**config.mk**
```make
export PLATFORM = asap7
export DESIGN_NAME = eth_tx_framer
export DESIGN_NICKNAME = d
export VERILOG_FILES = /design/src/rtl/eth_tx_framer.sv
export SDC_FILE = /design/constraint.sdc
export NUM_CORES = 1
export LEC_CHECK = 0
export ABC_CLOCK_PERIOD_IN_PS = 350
export BUFFER_PORTS_ARGS = -buffer_cell BUFx3_ASAP7_75t_R
export CORE_MARGIN = 2
export CORE_UTILIZATION = 60
export CORNER = TC
export DETAILED_ROUTE_END_ITERATION = 10
export PLACE_DENSITY_LB_ADDON = 0.08
export SYNTH_ARGS = -nofsm -noshare
export SYNTH_HDL_FRONTEND = slang
export SYNTH_SLANG_ARGS = --single-unit
```
**constraint.sdc**
```tcl
# times in ps, capacitances in fF
create_clock -name clk -period 350 [get_ports clk]
set_input_delay 87.5 -clock clk [delete_from_list [all_inputs] [get_ports clk]]
set_output_delay 87.5 -clock clk [all_outputs]
set_load 1 [all_outputs]
```
**src/rtl/eth_tx_framer.sv**
```systemverilog
// Ethernet transmit framer: turns a 32-bit word stream into a GMII byte stream.
// Each frame is sent as preamble/SFD, then the MAC header, then the payload
// padded to 46 bytes. Underrun and oversize frames are cut short with a tx_er byte.
// Define ETH_TX_FRAMER_FCS_EN to append the IEEE 802.3 CRC-32 FCS. Without it,
// the block contains no CRC logic.
module eth_tx_framer #(
    parameter logic [47:0] LOCAL_MAC  = 48'h02_00_C0_A8_00_01,
    parameter logic [47:0] REMOTE_MAC = 48'h02_00_C0_A8_00_02,
    parameter logic [15:0] ETHERTYPE  = 16'h0800,
    parameter int unsigned IFG_CYCLES = 12
) (
    input  logic        clk,
    input  logic        rst,
    input  logic [31:0] s_data,
    input  logic        s_valid,
    output logic        s_ready,
    input  logic        s_last,
    output logic [7:0]  gmii_txd,
    output logic        gmii_tx_en,
    output logic        gmii_tx_er,
    output logic        tx_busy,
    output logic        frame_done,
    output logic        frame_err
);

    // Handshake: a word moves on a rising edge where s_valid and s_ready are both 1.
    // s_ready is a function of state only. It is high on the last header byte, on
    // the 4th byte of a non-final payload word, and throughout DROP. If s_valid is
    // low at such a point (outside DROP), that is an underrun.

    typedef enum logic [2:0] {IDLE, PREAMBLE, HEADER, PAYLOAD, PAD, FCS, DROP, IFG} state_t;

    localparam logic [111:0] HDR      = {REMOTE_MAC, LOCAL_MAC, ETHERTYPE};
    localparam logic [7:0]   IFG_LAST = 8'(IFG_CYCLES - 1);
    localparam logic [15:0]  MIN_LAST = 16'd45;   // payload count before the 46th byte
    localparam logic [15:0]  MAX_LAST = 16'd1499; // payload count before the 1500th byte

`ifdef ETH_TX_FRAMER_FCS_EN
    localparam state_t END_STATE = FCS;
    localparam logic   DATA_ENDS = 1'b0;
`else
    localparam state_t END_STATE = IFG;
    localparam logic   DATA_ENDS = 1'b1;
`endif

    state_t        state, state_nx;
    logic [7:0]    cnt;
    logic [1:0]    byte_idx;
    logic [15:0]   pay_cnt;
    logic [31:0]   word_q;
    logic          last_q;
    logic          err_slot;   // next PAYLOAD cycle is the tx_er byte
    logic          err_drop;   // after the tx_er byte, discard until s_last
    logic [7:0]    nx_txd;
    logic          nx_en, nx_er, nx_done, nx_err;
    logic          done_s1, err_s1;
    logic [111:0]  hdr_shift;
    logic [7:0]    pay_byte;
`ifdef ETH_TX_FRAMER_FCS_EN
    logic [31:0]   crc;
    logic [31:0]   fcs_word;
`endif

    assign tx_busy = (state != IDLE);

    // State register
    always_ff @(posedge clk or posedge rst) begin
        if (rst) state <= IDLE;
        else     state <= state_nx;
    end

    // Next-state logic
    always_comb begin
        state_nx = state;
        case (state)
            IDLE:     if (s_valid) state_nx = PREAMBLE;
            PREAMBLE: if (cnt == 8'd7) state_nx = HEADER;
            HEADER:   if (cnt == 8'd13) state_nx = PAYLOAD;
            PAYLOAD: begin
                if (err_slot)
                    state_nx = err_drop ? DROP : IFG;
                else if (byte_idx == 2'd3 && last_q)
                    state_nx = (pay_cnt < MIN_LAST) ? PAD : END_STATE;
            end
            PAD:      if (pay_cnt == MIN_LAST) state_nx = END_STATE;
            FCS:      if (cnt == 8'd3) state_nx = IFG;
            DROP:     if (s_valid && s_last) state_nx = IFG;
            IFG:      if (cnt == IFG_LAST) state_nx = IDLE;
            default:  state_nx = IDLE;
        endcase
    end

    // Output logic: byte to register onto GMII next edge, handshake and end-of-frame flags
    always_comb begin
        nx_txd    = 8'h00;
        nx_en     = 1'b0;
        nx_er     = 1'b0;
        nx_done   = 1'b0;
        nx_err    = 1'b0;
        s_ready   = 1'b0;
        hdr_shift = HDR << {cnt, 3'b000};
        case (byte_idx)
            2'd0:    pay_byte = word_q[31:24];
            2'd1:    pay_byte = word_q[23:16];
            2'd2:    pay_byte = word_q[15:8];
            default: pay_byte = word_q[7:0];
        endcase
`ifdef ETH_TX_FRAMER_FCS_EN
        fcs_word = ~crc;
`endif
        case (state)
            IDLE: begin
                if (s_valid) begin
                    nx_en  = 1'b1;
                    nx_txd = 8'h55;
                end
            end
            PREAMBLE: begin
                nx_en  = 1'b1;
                nx_txd = (cnt == 8'd7) ? 8'hD5 : 8'h55;
            end
            HEADER: begin
                nx_en   = 1'b1;
                nx_txd  = hdr_shift[111:104];
                s_ready = (cnt == 8'd13);
            end
            PAYLOAD: begin
                nx_en = 1'b1;
                if (err_slot) begin
                    nx_er  = 1'b1;
                    nx_err = 1'b1;
                end else begin
                    nx_txd  = pay_byte;
                    s_ready = (byte_idx == 2'd3) && !last_q;
                    nx_done = DATA_ENDS && (byte_idx == 2'd3) && last_q && (pay_cnt >= MIN_LAST);
                end
            end
            PAD: begin
                nx_en   = 1'b1;
                nx_done = DATA_ENDS && (pay_cnt == MIN_LAST);
            end
`ifdef ETH_TX_FRAMER_FCS_EN
            FCS: begin
                nx_en   = 1'b1;
                nx_done = (cnt == 8'd3);
                case (cnt[1:0])
                    2'd0:    nx_txd = fcs_word[7:0];
                    2'd1:    nx_txd = fcs_word[15:8];
                    2'd2:    nx_txd = fcs_word[23:16];
                    default: nx_txd = fcs_word[31:24];
                endcase
            end
`endif
            DROP:    s_ready = 1'b1;
            default: ;
        endcase
    end

    // Counters, word holding register and error bookkeeping
    always_ff @(posedge clk or posedge rst) begin
        if (rst) begin
            cnt      <= 8'd0;
            byte_idx <= 2'd0;
            pay_cnt  <= 16'd0;
            word_q   <= 32'd0;
            last_q   <= 1'b0;
            err_slot <= 1'b0;
            err_drop <= 1'b0;
        end else begin
            // IDLE->PREAMBLE already put the first 0x55 out, so preamble counts from 1
            if (state_nx != state)
                cnt <= (state == IDLE) ? 8'd1 : 8'd0;
            else if (state == IDLE)
                cnt <= 8'd0;
            else
                cnt <= cnt + 8'd1;

            case (state)
                IDLE: begin
                    pay_cnt  <= 16'd0;
                    byte_idx <= 2'd0;
                    err_slot <= 1'b0;
                    err_drop <= 1'b0;
                end
                HEADER: begin
                    if (cnt == 8'd13) begin
                        if (s_valid) begin
                            word_q <= s_data;
                            last_q <= s_last;
                        end else begin
                            err_slot <= 1'b1;
                        end
                    end
                end
                PAYLOAD: begin
                    if (!err_slot) begin
                        pay_cnt  <= pay_cnt + 16'd1;
                        byte_idx <= byte_idx + 2'd1;
                        if (s_ready) begin
                            if (!s_valid) begin
                                err_slot <= 1'b1;
                            end else if (pay_cnt >= MAX_LAST) begin
                                // word would start byte 1501: consume it, flag error
                                err_slot <= 1'b1;
                                err_drop <= !s_last;
                            end else begin
                                word_q <= s_data;
                                last_q <= s_last;
                            end
                        end
                    end
                end
                PAD:     pay_cnt <= pay_cnt + 16'd1;
                default: ;
            endcase
        end
    end

    // GMII output registers and the two-stage pulse pipeline
    always_ff @(posedge clk or posedge rst) begin
        if (rst) begin
            gmii_txd   <= 8'h00;
            gmii_tx_en <= 1'b0;
            gmii_tx_er <= 1'b0;
            done_s1    <= 1'b0;
            err_s1     <= 1'b0;
            frame_done <= 1'b0;
            frame_err  <= 1'b0;
        end else begin
            gmii_txd   <= nx_txd;
            gmii_tx_en <= nx_en;
            gmii_tx_er <= nx_er;
            done_s1    <= nx_done;
            err_s1     <= nx_err;
            frame_done <= done_s1;
            frame_err  <= err_s1;
        end
    end

`ifdef ETH_TX_FRAMER_FCS_EN
    // One byte of reflected CRC-32 (poly 0xEDB88320), data LSB first
    function automatic logic [31:0] crc32_byte(input logic [31:0] c, input logic [7:0] d);
        logic [31:0] r;
        r = c;
        for (int i = 0; i < 8; i++)
            r = (r[0] ^ d[i]) ? ((r >> 1) ^ 32'hEDB88320) : (r >> 1);
        return r;
    endfunction

    // CRC accumulates every header, payload and pad byte; preset while idle
    always_ff @(posedge clk or posedge rst) begin
        if (rst)
            crc <= 32'd0;
        else if (state == IDLE)
            crc <= 32'hFFFF_FFFF;
        else if (state == HEADER || state == PAD || (state == PAYLOAD && !err_slot))
            crc <= crc32_byte(crc, nx_txd);
    end
`endif

endmodule

```
# After elaboration in Yosys (flattened, before gate mapping)
# Cells that the tools add are included.
# word_totals
ff_bits	77
out_inout_bits	14
in_bits	36
# classes
eq_ne	24
order_cmp	3
reduce_logical	19
n_addsub	3
mux	58
n_shift	1
# op_table
cell	n
$mux 32	6
$shl 106x11->112 const A	1
$pmux 32 s2	1
$pmux 16 s3	1
$mux 8	4
$pmux 8 s4	1
$mux 3	9
$pmux 3 s8	1
$pmux 8 s3	1
$mux 1	23
$add 16x1->16 const B	1
$eq 16x6->1 const B	1
$eq 8x4->1 const B	2
$ge 16x11->1 const B	1
$ge 16x6->1 const B	1
$lt 16x6->1 const B	1
$mux 16	1
$ne 2x2->1 const B	8
$eq 3x3->1 const B	4
$reduce_bool 3->1	3
$add 8x1->8 const B	1
$eq 8x2->1 const B	1
$eq 8x3->1 const B	1
$pmux 1 s2	4
20 further kinds	30

# Logic depth before layout (Yosys ltp)
# Gate-level depths: netlist of the first run.
# depth
depth_word	7
mapped_depth	8

# Least setup slack after synthesis of the first run
# No wires, ideal clock.
# synth_timing
kind	register to register
from	register state[1]
to	register pay_cnt[15]
n_path_buf	1
stages_incl_launch_ff	8
setup_time_ps	18.8
arrival_time_ps	311.1
setup_slack_ps	20.1
cell_sequence	DFFASRHQNx1 -> BUFx6f -> OR2x6 -> OA31x2 -> OR4x1 -> OR5x1 -> XOR2x2 -> AND2x2
# synth_between
elab_chain_len	3
word_cells_on_any_way	7
cone_classes	eq/ne: 3; mux: 1; reduce/logical: 3
# synth_rtl
item	line	source
start: declaration	46	state_t state, state_nx;
start signal: assignment	69	else state <= state_nx;
$eq 3x2->1, or another cell as far along	178	case (state)
$ne 2x2->1 (no line) or $reduce_bool 3->1 (tied branches)	n/a	
$reduce_and 2->1 (no line)	n/a	
end signal: assignment	197	pay_cnt <= pay_cnt + 16'd1;
end signal: assignment	213	PAD: pay_cnt <= pay_cnt + 16'd1;
end: declaration	49	logic [15:0] pay_cnt;
# Several ways; a longest one is shown, not always the timed one.
# A chain may end at the register's enable or synchronous reset.

# Worst setup path after layout of the first run
# layout_timing
from	register state[1]
to	output s_ready
# layout_between
elab_chain_len	2
word_cells_on_any_way	4
cone_classes	eq/ne: 3; mux: 1
# layout_rtl
item	line	source
$eq 3x3->1 or $eq 3x2->1 (tied branches)	111	case (state)
$pmux 1 s3 (*)	111	
end: declaration	16	output logic s_ready,
# Mark *: on every way between the ends. The rest lies on a longest branch, timed or not.

==> results of run 1 <==
## cell families (layout without fill, tap and decap cells)
family | Yosys count | after routing | share of synthesized area, %
AOI/OAI and AO/OA | 141 | 141 | 22.7
buffers and inverters | 90 | 187 | 8.62
DFF | 77 | 77 | 45.6
and+or+nand+nor | 139 | 141 | 20.5
xor gates and xnor gates | 10 | 10 | 2.51
other | 1 | 77 | 0.0684
## worst max-delay path: cells and delay by family (launching register included)
kind,cells,cell delay (ps)
AO/OA/AOI/OAI,1,18
buffers and inverters,2,42
flip-flops,1,77
AND/OR/NAND/NOR,3,76
## power by group
part | switching, uW | internal, uW | leakage [uW]
sequential | 58.6 | 333 | 0.0126
clock | 94.7 | 62.5 | 0.00181
combinational | 261 | 321 | 0.0471
## stage by stage
stage	total power (uW)	TNS (ps)	cell area, um2	instances
floorplan	867	0	67.3	534
CTS	1090	-22.0	76.9	691
finish	1130	-21.9	78.6	707
global route	1160	-37.6	78.6	707
global placement	907	0	73.9	662
detailed placement	915	-1.23	73.9	662
## layout by cell type, fill, tap and decap left out, types with 6 or more instances in the layout
| cell | Yosys | final |
|---|---|---|
| XOR2x2 | 8 | 8 |
| OR2x2 | 15 | 15 |
| NOR2x1 | 13 | 12 |
| AND3x1 | 28 | 28 |
| INVx1 | 66 | 64 |
| AO21x1 | 61 | 61 |
| TIEHIx1 | 1 | 77 |
| NAND2x1 | 24 | 22 |
| OA211x2 | 11 | 11 |
| OR3x1 | 18 | 18 |
| OAI21x1 | 11 | 11 |
| AND2x2 | 14 | 13 |
| AND4x1 | 6 | 6 |
| DFFASRHQNx1 | 77 | 77 |
| BUFx2 | 8 | 10 |
| OA21x2 | 41 | 41 |
| BUFx3 | 5 | 97 |
| BUFx6f | 6 | 6 |
## synth_stat cells (all sizes together)
library cell and n:
OR3 18, AOI21 4, DFFASRHQN 77, XOR2 8, AO32 5, INV 66
AO21 61, OR4 5, AND3 28, XNOR2 2, AND4 9, NAND3 2
TIEHI 1, AOI211 3, OR5 4, OA31 1, NOR2 13, AOI22 1
OA33 1, OAI21 11, NOR3 3, AND5 2, OA211 11, OA21 41
AND2 14, NAND2 25, AO221 1, AO222 1, BUF 24, OR2 16
## what timing repair did
action / in CTS / in global routing
gates resized for setup: 5 / 9
setup endpoints to repair: 33 / 33
gates cloned: 2 / 1
hold buffers: 0 / 0
setup buffers: 11 / 16
pin swaps: 5 / 9
## state kept, by name (all words and copies together) (netlist names)
| register | count |
|---|---|
| last_q | 1 |
| byte_idx | 2 |
| err_slot | 1 |
| frame_err | 1 |
| cnt | 8 |
| frame_done | 1 |
| state | 3 |
| done_s1 | 1 |
| word_q | 32 |
| err_s1 | 1 |
| gmii_txd | 8 |
| pay_cnt | 16 |
| err_drop | 1 |
| gmii_tx_en | 1 |
## per-layer routing
layer	part of all wire [%]	track usage [%]
M2	35	19.2
M3	48	14.8
M4	14	2.63
M5	2.7	2.44
M6	0	0
M7	0	0
## path summary, 6_finish.rpt
kind                                 start    endpoint  slack (ps)  depth (start not counted)
min in group asynchronous              rst      cnt[5]          33                          2
worst max register to register  pay_cnt[1]  word_q[16]          -2                          7
worst min-delay path            s_data[29]  word_q[29]          32                          2
worst min register to register     done_s1  frame_done          42                          1
worst max-delay path              state[1]     s_ready         -20                          6
max in group asynchronous              rst  word_q[30]         215                          3
## layout make-up
cell class | count | area [um2]
fillers | 554 | 23.9
multi-input cells | 292 | 29.9
clock buffers | 12 | 1.21
inverters | 66 | 2.92
flip-flops and latches | 77 | 29.2
repair buffers | 105 | 9.55
clock inverters | 4 | 0.350
well taps | 74 | 2.16
tie cells | 77 | 3.37
==> results.tsv, run 1 <==
stage	metric	value	unit
outcome	status	finished, violations left	
outcome	violations	negative setup slack	
logic_synthesis	yosys.area.top_type_share	45.6	%
logic_synthesis	yosys_warnings	1	
global_routing	grt_overflow	0	
run	drv_cap	0	
setup_path	crit_required	263	ps
setup_path	arrival	282	ps
logic_synthesis	ys_seq_area_share	45.6	%
timing	slew_violations	0	
setup_path	cp-start-kind	flop	
logic_synthesis	avgSynthCellArea	0.140	um2
timing	fmax	2710	MHz
pwr	powerDensity	14400	mW/mm2
detailed_routing	dr_wl_m4	200	um
clock_tree	cts_tree	done	
clock_tree	cts_sinks	77	
logic_synthesis	yosys.cell_types.count	38	
global_routing	grt_max_degree	55	
clock_tree	root_buffer	BUFx2	
floorplan	die_area	205	um2
global_routing	grt_first_pass_wirelength	2180	um
global_routing	grt_pass1_vias	4297	
logic_synthesis	ys_seq_elements	77	
detailed_routing	wl_per_cell	1.97	um
worst_hold_path	hold_class	in -> reg	
timing	post-route-period-util	106	%
clock_tree	clkTransAtPathRegs	41	ps
timing	slew-limit-headroom	64.9	%
detailed_routing	via_per_inst	6.93	
timing	worst_slack	-19.6	ps
detailed_routing	via_count	4901	
detailed_routing	wl_m3	669	um
floorplan	die_x	14.3	um
clock_tree	cts_buffers	9	
place	gp_congestion	0.588	
cells_and_area	drive_gt1_share	36.2	%
setup_path	critPathKind	reg -> out	
global_routing	grtUsageTotal	7.96	%
detailed_routing	drt-m2-wl	484	um
logic_synthesis	synthCells	458	
timing	hold_ws	31.6	ps
clock_tree	clockBufferDepth	2	
logic_synthesis	yosysTopAreaCell	DFFASRHQNx1	
clock_tree	h-tree-depth	3	
pwr	leakage	0.0615	uW
clock_tree	clk_latency	68	ps
floorplan	io-pin-count	50	
timing	finalHoldViolCount	0	
timing	max_slew.worst_pin.slew	112	ps
floorplan	core_area	102	um2
place	portBuffers	49	
logic_synthesis	mappedNetlistArea	63.9	um2
detailed_routing	ant_nets	0	
setup_path	slowest_stage	DFFASRHQNx1	
setup_path	crit_chain	NOR2x2 > AND3x1 > AND3x1 > BUFx3 > AO21x1 > BUFx3	
detailed_routing	wirelength	1390	um
setup_path	path_max_fanout	4	
timing	setup_viol	3	
detailed_routing	drtIter0Drc	166	
floorplan	initial_core_util	62.4	%
setup_path	crit_path_end_kind	primary output	
cells_and_area	antenna_cells	0	
timing	rsz0062_at_grt	yes	
place	preCtsSetupSlack	-1.09	ps
timing	min_period	370	ps
floorplan	row_count	37	
timing	fin_skew	6.95	ps
cells_and_area	finish.utilization	76.7	%
setup_path	slowest_delay	77	ps
logic_synthesis	synth.area.top_cells	DFFASRHQNx1 (46%), AO21x1 (8.3%), OA21x2 (6.5%)	
cells_and_area	syn_to_final_growth	23.0	%
cells_and_area	fin_nets	664	
place	hpwl	981	um
detailed_routing	dr.pass1.iters	3	
detailed_routing	drcViolationCount	0	
pwr	ir_drop	6.27	mV
floorplan	die_h	14.3	um
No activity file was read; power rests on OpenSTA's default activity.
==> run 2: changes to the inputs <==
--- a/config.mk
+++ b/config.mk
@@ -5,6 +5,7 @@
 export SDC_FILE = /design/constraint.sdc
 export NUM_CORES = 1
 export LEC_CHECK = 0
+export ABC_AREA = 1
 export ABC_CLOCK_PERIOD_IN_PS = 350
 export BUFFER_PORTS_ARGS = -buffer_cell BUFx3_ASAP7_75t_R
 export CORE_MARGIN = 2
==> results.tsv, run 2 <==
stage	metric	value	unit	change
logic_synthesis	synth_fa_ha_area_share	0	%	unchanged
timing	slew_violations	0		unchanged
place	place_area	83.1	um2	+13%
floorplan	die_h	15.1	um	+5.3%
cells_and_area	seqCellArea	29.2	um2	unchanged
outcome	status	finished, violations left		
cells_and_area	most-common-layout-cells	INVx1 (116), BUFx3 (81), DFFASRHQNx1 (77), TIEHIx1 (77), NAND2x2 (62)		
detailed_routing	via_per_inst	6.27		-9.5%
timing	worst_slack	-21.2	ps	-1.60 ps
clock_tree	clockBufferDepth	2		unchanged
global_routing	grt_overflow	0		unchanged
pwr	intPower	665	uW	-7.1%
detailed_routing	drcViolationCount	0		unchanged
logic_synthesis	synth_compound_area_share	12.1	%	-11 points
pwr	powerDensity	13200	mW/mm2	-8.0%
setup_path	crit_path_end_kind	primary output		
global_routing	m3_usage	15.1	%	+0.27 points
cells_and_area	largestRegisters	word_q: 32 flops, pay_cnt: 16 flops		
timing	slew-limit-headroom	55.2	%	-9.7 points
logic_synthesis	synth_comb_area_leader	simple AND/OR/NAND/NOR gates		
timing	rsz0062_at_grt	yes		
timing	fmax	2690	MHz	-0.43%
logic_synthesis	synth.area.top_cells	DFFASRHQNx1 (40%), NAND2x2 (12%), INVx1 (7.2%)		
logic_synthesis	ys_seq_elements	77		unchanged
cells_and_area	final_common_cell	INVx1		
cells_and_area	final_cell_area	86.7	um2	+10%
detailed_routing	ant_nets	0		unchanged
cells_and_area	n_fill_cell	685		+24%
cells_and_area	fin_nets	747		+13%
floorplan	core_area	119	um2	+16%
timing	min_period	371	ps	+1.60 ps
timing	hold_ws	44.5	ps	+12.9 ps
clock_tree	h-tree-depth	3		unchanged
setup_path	arrival	284	ps	+2 ps
cells_and_area	antenna_cells	0		unchanged
pwr	leakage	0.0664	uW	+7.8%
global_routing	grtUsageTotal	7.51	%	-0.45 points
pwr	p_switching	481	uW	+16%
pwr	pwr-share-comb	52.5	%	+1.0 points
clock_tree	clk_latency	63	ps	-5 ps
logic_synthesis	yosys.area.top_type_share	39.6	%	-6.0 points
pwr	swShare	42.0	%	+5.3 points
global_routing	use_m2	17.3	%	-1.9 points
run	drv_cap	0		unchanged
setup_path	crit_family	simple AND/OR/NAND/NOR gates		
logic_synthesis	avgSynthCellArea	0.132	um2	-5.1%
logic_synthesis	yosys_warnings	1		unchanged
cells_and_area	multi_input_area	36.8	um2	+23%
place	gp_congestion	0.580		-1.3%
logic_synthesis	mappedNetlistArea	73.7	um2	+15%
logic_synthesis	async_flop_share	100	%	unchanged
pwr	p_clk_share	15.4	%	+1.5 points
detailed_routing	dr.pass1.iters	2		-1
outcome	violations	negative setup slack		
floorplan	row_count	40		+8.1%
setup_path	slowest_delay	75	ps	-3 ps
setup_path	cp_num_buf_inv	3		+1
setup_path	crit_top_cell	NOR2x2		
worst_hold_path	hold_class	in -> async		
timing	finalHoldViolCount	0		unchanged
logic_synthesis	yosysTopAreaCell	DFFASRHQNx1		
floorplan	initial_core_util	61.9	%	-0.48 points
global_routing	grt_pass1_vias	4682		+9.0%
global_routing	m4_usage	1.93	%	-0.70 points
logic_synthesis	synthCells	556		+21%
cells_and_area	syn_to_final_growth	17.7	%	
clock_tree	cts_buffers	9		unchanged
setup_path	path_max_fanout	2		-2
timing	fin_skew	4.44	ps	-2.51 ps
clock_tree	cts_tree	done		
setup_path	crit_required	263	ps	about the same
clock_tree	cts_sinks	77		unchanged
place	hpwl	1070	um	+8.7%
global_routing	grt_first_pass_wirelength	2280	um	+4.5%
pwr	ir_drop	8.33	mV	+33%
detailed_routing	drtIter0Drc	95		-43%
logic_synthesis	yosys.cell_types.count	37		-2.6%
pwr	p_seq_share	32.1	%	-2.5 points
logic_synthesis	synth-simple-area-share	36.4	%	+16 points
clock_tree	cts_hold_buf	0		unchanged
detailed_routing	wirelength	1380	um	-1.3%
global_routing	grt-busiest-layer	M2		
timing	max_slew.worst_pin.slew	143	ps	+31.1 ps
setup_path	slowest_stage	DFFASRHQNx1		
logic_synthesis	yosys-top-cells-count	INVx1 (121), DFFASRHQNx1 (77), NAND2x2 (62)		
detailed_routing	wl_per_cell	1.73	um	-12%
logic_synthesis	synthFlopType	DFFASRHQNx1		
place	portBuffers	49		unchanged
detailed_routing	via_count	4979		+1.6%
global_routing	grt_max_degree	49		-11%
pwr	p_total	1150	uW	+1.5%
timing	setup_viol	2		-1
cells_and_area	drive_gt1_share	31.2	%	-4.9 points
logic_synthesis	synth_xor_area_share	1.09	%	-1.4 points
setup_path	critPathKind	reg -> out		
setup_path	cp-start-kind	flop		
clock_tree	root_buffer	BUFx4		
clock_tree	clkTransAtPathRegs	23	ps	-18 ps
timing	post-route-period-util	106	%	+0.46 points
logic_synthesis	yosysMostFrequentCell	INVx1		
floorplan	io-pin-count	50		unchanged
logic_synthesis	ys_seq_area_share	39.6	%	-6.0 points
setup_path	crit_chain	NOR2x2 > NAND2x2 > NOR2x2 > INVx4 > OR3x2 > INVx2 > AO221x1 > BUFx3		
floorplan	die_x	15.1	um	+5.3%
cells_and_area	largest_reg_flops	32		unchanged
cells_and_area	regMostFlops	word_q		
floorplan	die_area	227	um2	+11%
-- run 2: changes by cell type after synthesis, sizes merged, moves of 12 or more --
cell | before | now
OR3 | 18 | 45
OA21 | 41 | 15
NAND2 | 25 | 109
AND3 | 28 | 15
OR2 | 16 | 4
AO21 | 61 | 24
INV | 66 | 123
NOR2 | 13 | 50
-- run 2: metal layers --
layer  vias to the layer above  wire, um
M1                        1951         -
M2                        2747       520
M3                         244       697
M4                          37       116
M5                           0        42
M6                           0         0
M7                           -         0
-- run 2: final cells by class --
cell class,count,share of cell area [%]
inverter,123,6.41
clock buffer,14,2.02
sequential,77,33.7
multi-input combinational,338,42.4
tap,80,2.69
tie,77,3.88
timing repair buffer,85,8.95
-- run 2: path summary, 6_finish.rpt --
kind | from | endpoint | slack (ps) | cells after the start
worst max-delay path | state[0] | s_ready | -21 | 8
worst min-delay path | rst | pay_cnt[15] | 45 | 2
worst max register to register | state[1] | cnt[3] | 0.7 | 11
worst min register to register | done_s1 | frame_done | 46 | 1
max in group asynchronous | rst | gmii_txd[3] | 206 | 3
min in group clk | done_s1 | frame_done | 46 | 1
-- run 2: logic make-up after synthesis --
family / count (synthesis)
AOI/OAI and AO/OA: 80
xor gates and xnor gates: 5
buffers and inverters: 140
DFF: 77
other: 1
and+or+nand+nor: 253
-- run 2: timing repair --
item	CTS	global route
pin swaps	3	3
setup endpoints to repair	1	43
setup buffers	7	10
gates resized for setup	5	5
cloned	0	0
-- run 2: stage by stage --
step	cells	setup WS, ps	util [%]	setup TNS (ps)
after floorplan	632	4.74	-	0
after global placement	763	9.95	69.9	0
after detailed placement	763	3.23	69.9	0
after CTS	784	-22.5	72.1	-28.9
after global routing	794	-29.2	72.9	-103
final	794	-21.2	72.9	-25.0
-- run 2: power by group through the flow --
| stage | clock [uW] | combinational (uW) | sequential [uW] |
|---|---|---|---|
| 2_1_floorplan | 0 | 503 | 369 |
| 3_3_place_gp | 0 | 560 | 377 |
| 3_5_place_dp | 0 | 570 | 377 |
| 4_1_cts | 177 | 590 | 369 |
| 5_1_grt | 185 | 632 | 373 |
| 6_report | 177 | 602 | 369 |
==> run 3: changes to the inputs <==
--- a/config.mk
+++ b/config.mk
@@ -6,7 +6,7 @@
 export NUM_CORES = 1
 export LEC_CHECK = 0
 export ABC_AREA = 1
-export ABC_CLOCK_PERIOD_IN_PS = 350
+export ABC_CLOCK_PERIOD_IN_PS = 380
 export BUFFER_PORTS_ARGS = -buffer_cell BUFx3_ASAP7_75t_R
 export CORE_MARGIN = 2
 export CORE_UTILIZATION = 60
==> constraint.sdc (replaced) <==
# times in ps, capacitances in fF
create_clock -name clk -period 380 [get_ports clk]
set_input_delay 95 -clock clk [delete_from_list [all_inputs] [get_ports clk]]
set_output_delay 95 -clock clk [all_outputs]
set_load 1 [all_outputs]
==> results.tsv, run 3 (synthesis results as in run 2) <==
stage	metric	value	unit	change
outcome	status	completed		
cells_and_area	drive_gt1_share	29.3	%	-1.9 points
setup_path	arrival	281	ps	-2 ps
clock_tree	clockBufferDepth	2		unchanged
place	placedCellCount	756		-0.92%
place	portBuffers	49		unchanged
timing	fmax	2660	MHz	
global_routing	grtUsageTotal	7.20	%	-0.31 points
pwr	p_seq_share	33.4	%	+1.3 points
run	drv_cap	0		unchanged
pwr	pwr-share-comb	50.8	%	-1.7 points
detailed_routing	wl_per_cell	1.69	um	-2.5%
detailed_routing	dr.pass1.iters	3		+1
cells_and_area	final_cell_area	84.9	um2	-2.1%
clock_tree	h-tree-depth	3		unchanged
cells_and_area	regMostFlops	word_q		
clock_tree	cts_sinks	77		unchanged
worst_hold_path	hold_start	done_s1		
cells_and_area	largest_reg_flops	32		unchanged
place	hpwl	1040	um	-2.3%
pwr	p_total	1030	uW	-11%
global_routing	grt_pass1_vias	4622		-1.3%
timing	post-route-period-util	99.0	%	
cells_and_area	n_fill_cell	656		-4.2%
floorplan	die_x	15.1	um	unchanged
detailed_routing	drtIter0Drc	115		+21%
timing	slew-limit-headroom	59.6	%	+4.4 points
floorplan	die_h	15.1	um	unchanged
clock_tree	root_buffer	BUFx4		
detailed_routing	wl_m3	663	um	-4.9%
pwr	p_clk_share	15.9	%	+0.5 points
clock_tree	cts_tree	done		
detailed_routing	wirelength	1320	um	-4.4%
floorplan	die_area	227	um2	unchanged
worst_hold_path	min_to	frame_done		
timing	max_slew.worst_pin.slew	129	ps	-14.2 ps
pwr	leakage	0.0624	uW	-6.0%
detailed_routing	ant_nets	0		unchanged
timing	min_period	376	ps	
pwr	p_switching	437	uW	-9.3%
setup_path	crit_path_end_kind	primary output		
cells_and_area	final_cells	779		-1.9%
global_routing	grt_max_degree	34		-31%
cells_and_area	most-common-layout-cells	INVx1 (118), DFFASRHQNx1 (77), TIEHIx1 (77)		
pwr	powerDensity	12100	mW/mm2	-8.6%
global_routing	grt_overflow	0		unchanged
floorplan	row_count	40		unchanged
global_routing	grt_first_pass_wirelength	2180	um	-4.2%
detailed_routing	via_per_inst	6.26		-0.22%
timing	setup_viol	0		-2
timing	slew_violations	0		unchanged
cells_and_area	final_common_cell	INVx1		
place	place_area	82.3	um2	-1.0%
clock_tree	cts_buffers	9		unchanged
cells_and_area	largestRegisters	word_q: 32 flops, pay_cnt: 16 flops		
timing	finalHoldViolCount	0		unchanged
cells_and_area	fin_nets	730		-2.3%
detailed_routing	dr_wl_m4	127	um	+9.5%
pwr	ir_drop	6.93	mV	-17%
setup_path	r2r-end	word_q[6]		
cells_and_area	antenna_cells	0		unchanged
setup_path	critPathKind	reg -> out		
clock_tree	clk_latency	63	ps	about the same
setup_path	crit_required	285	ps	+22 ps
place	gp_congestion	0.569		-1.9%
setup_path	cp-start-kind	flop		
floorplan	core_area	119	um2	unchanged
detailed_routing	via_count	4874		-2.1%
detailed_routing	drcViolationCount	0		unchanged
place	preCtsSetupSlack	22.0	ps	+18.8 ps
setup_path	path_max_fanout	2		unchanged
setup_path	worst-r2r-cell-count	11		unchanged
setup_path	reg2reg_slack	25	ps	+25 ps
detailed_routing	drt-m2-wl	486	um	-6.5%
floorplan	io-pin-count	50		unchanged
clock_tree	cts_hold_buf	0		unchanged
timing	worst_slack	3.62	ps	+24.8 ps
setup_path	r2r-start	state[0]		
cells_and_area	syn_to_final_growth	15.3	%	
pwr	intPower	590	uW	-11%
timing	rsz0062_at_grt	yes		
cells_and_area	finish.utilization	71.4	%	-1.5 points
clock_tree	clkTransAtPathRegs	23	ps	about the same
timing	fin_skew	4.03	ps	-0.410 ps
pwr	swShare	42.5	%	+0.55 points
worst_hold_path	hold_path_depth	1		
worst_hold_path	hold_class	reg -> reg		
floorplan	initial_core_util	61.9	%	unchanged
-- run 3: cell types whose count changed in the layout (fill, tap and decap cells not counted), sizes merged --
cell and change:
BUF -17, INV +2
-- run 3: worst max-delay path, cell delays in order, from the launching register on --
cell	delay [ps]
DFFASRHQNx1	74
NOR2x2	20
NAND2x2	14
NOR2x2	16
INVx4	8
OR3x2	35
INVx2	11
AO221x1	21
BUFx3	18
-- run 3: final cells by class --
type / count / area, um2 / share of cell area (%)
tie cells: 77 / 3.37 / 3.97
repair buffers: 68 / 6.01 / 7.08
well taps: 80 / 2.33 / 2.75
multi-input cells: 338 / 36.7 / 43.2
flip-flops and latches: 77 / 29.2 / 34.4
clock buffers: 14 / 1.65 / 1.94
clock inverters: 2 / 0.160 / 0.189
inverters: 123 / 5.53 / 6.51
-- run 3: how the worst max path moves through the flow --
stage,start,to,cells after the start
2_1_floorplan,state[1],last_q,13
3_3_place_gp,state[1],word_q[20],9
3_5_place_dp,state[1],word_q[5],9
4_1_cts,state[0],s_ready,8
5_1_grt,state[0],s_ready,8
6_report,state[0],s_ready,8
-- run 3: stage by stage --
step           hold slack [ps]  TNS, ps
4_1_cts                   47.2    -1.37
6_report                  46.6        0
3_3_place_gp              46.9        0
2_1_floorplan             46.6        0
5_1_grt                   48.3    -12.6
3_5_place_dp              47.8        0
-- run 3: repair_timing --
action,CTS,global route
resized for setup,3,2
pin swaps,3,2
endpoints found under the hold margin,0,0
endpoints found under the setup margin,1,2
setup buffers,5,2
gates cloned,0,0
-- run 3: power groups by stage --
stage               Sequential [uW]  Clock (uW)  Combinational (uW)
global placement                347           0                 509
finish                          342         163                 521
floorplan                       340           0                 463
CTS                             342         165                 522
detailed placement              348           0                 515
global route                    346         172                 548
-- run 3: layer usage --
| metal | vias up | track usage, % | part of all wire [%] |
|---|---|---|---|
| M7 | - | 0 | 0 |
| M2 | 2636 | 16.1 | 37 |
| M1 | 1920 | - | - |
| M4 | 39 | 1.95 | 9.7 |
| M3 | 279 | 14.7 | 50 |
| M5 | 0 | 2.26 | 3.0 |
| M6 | 0 | 0 | 0 |
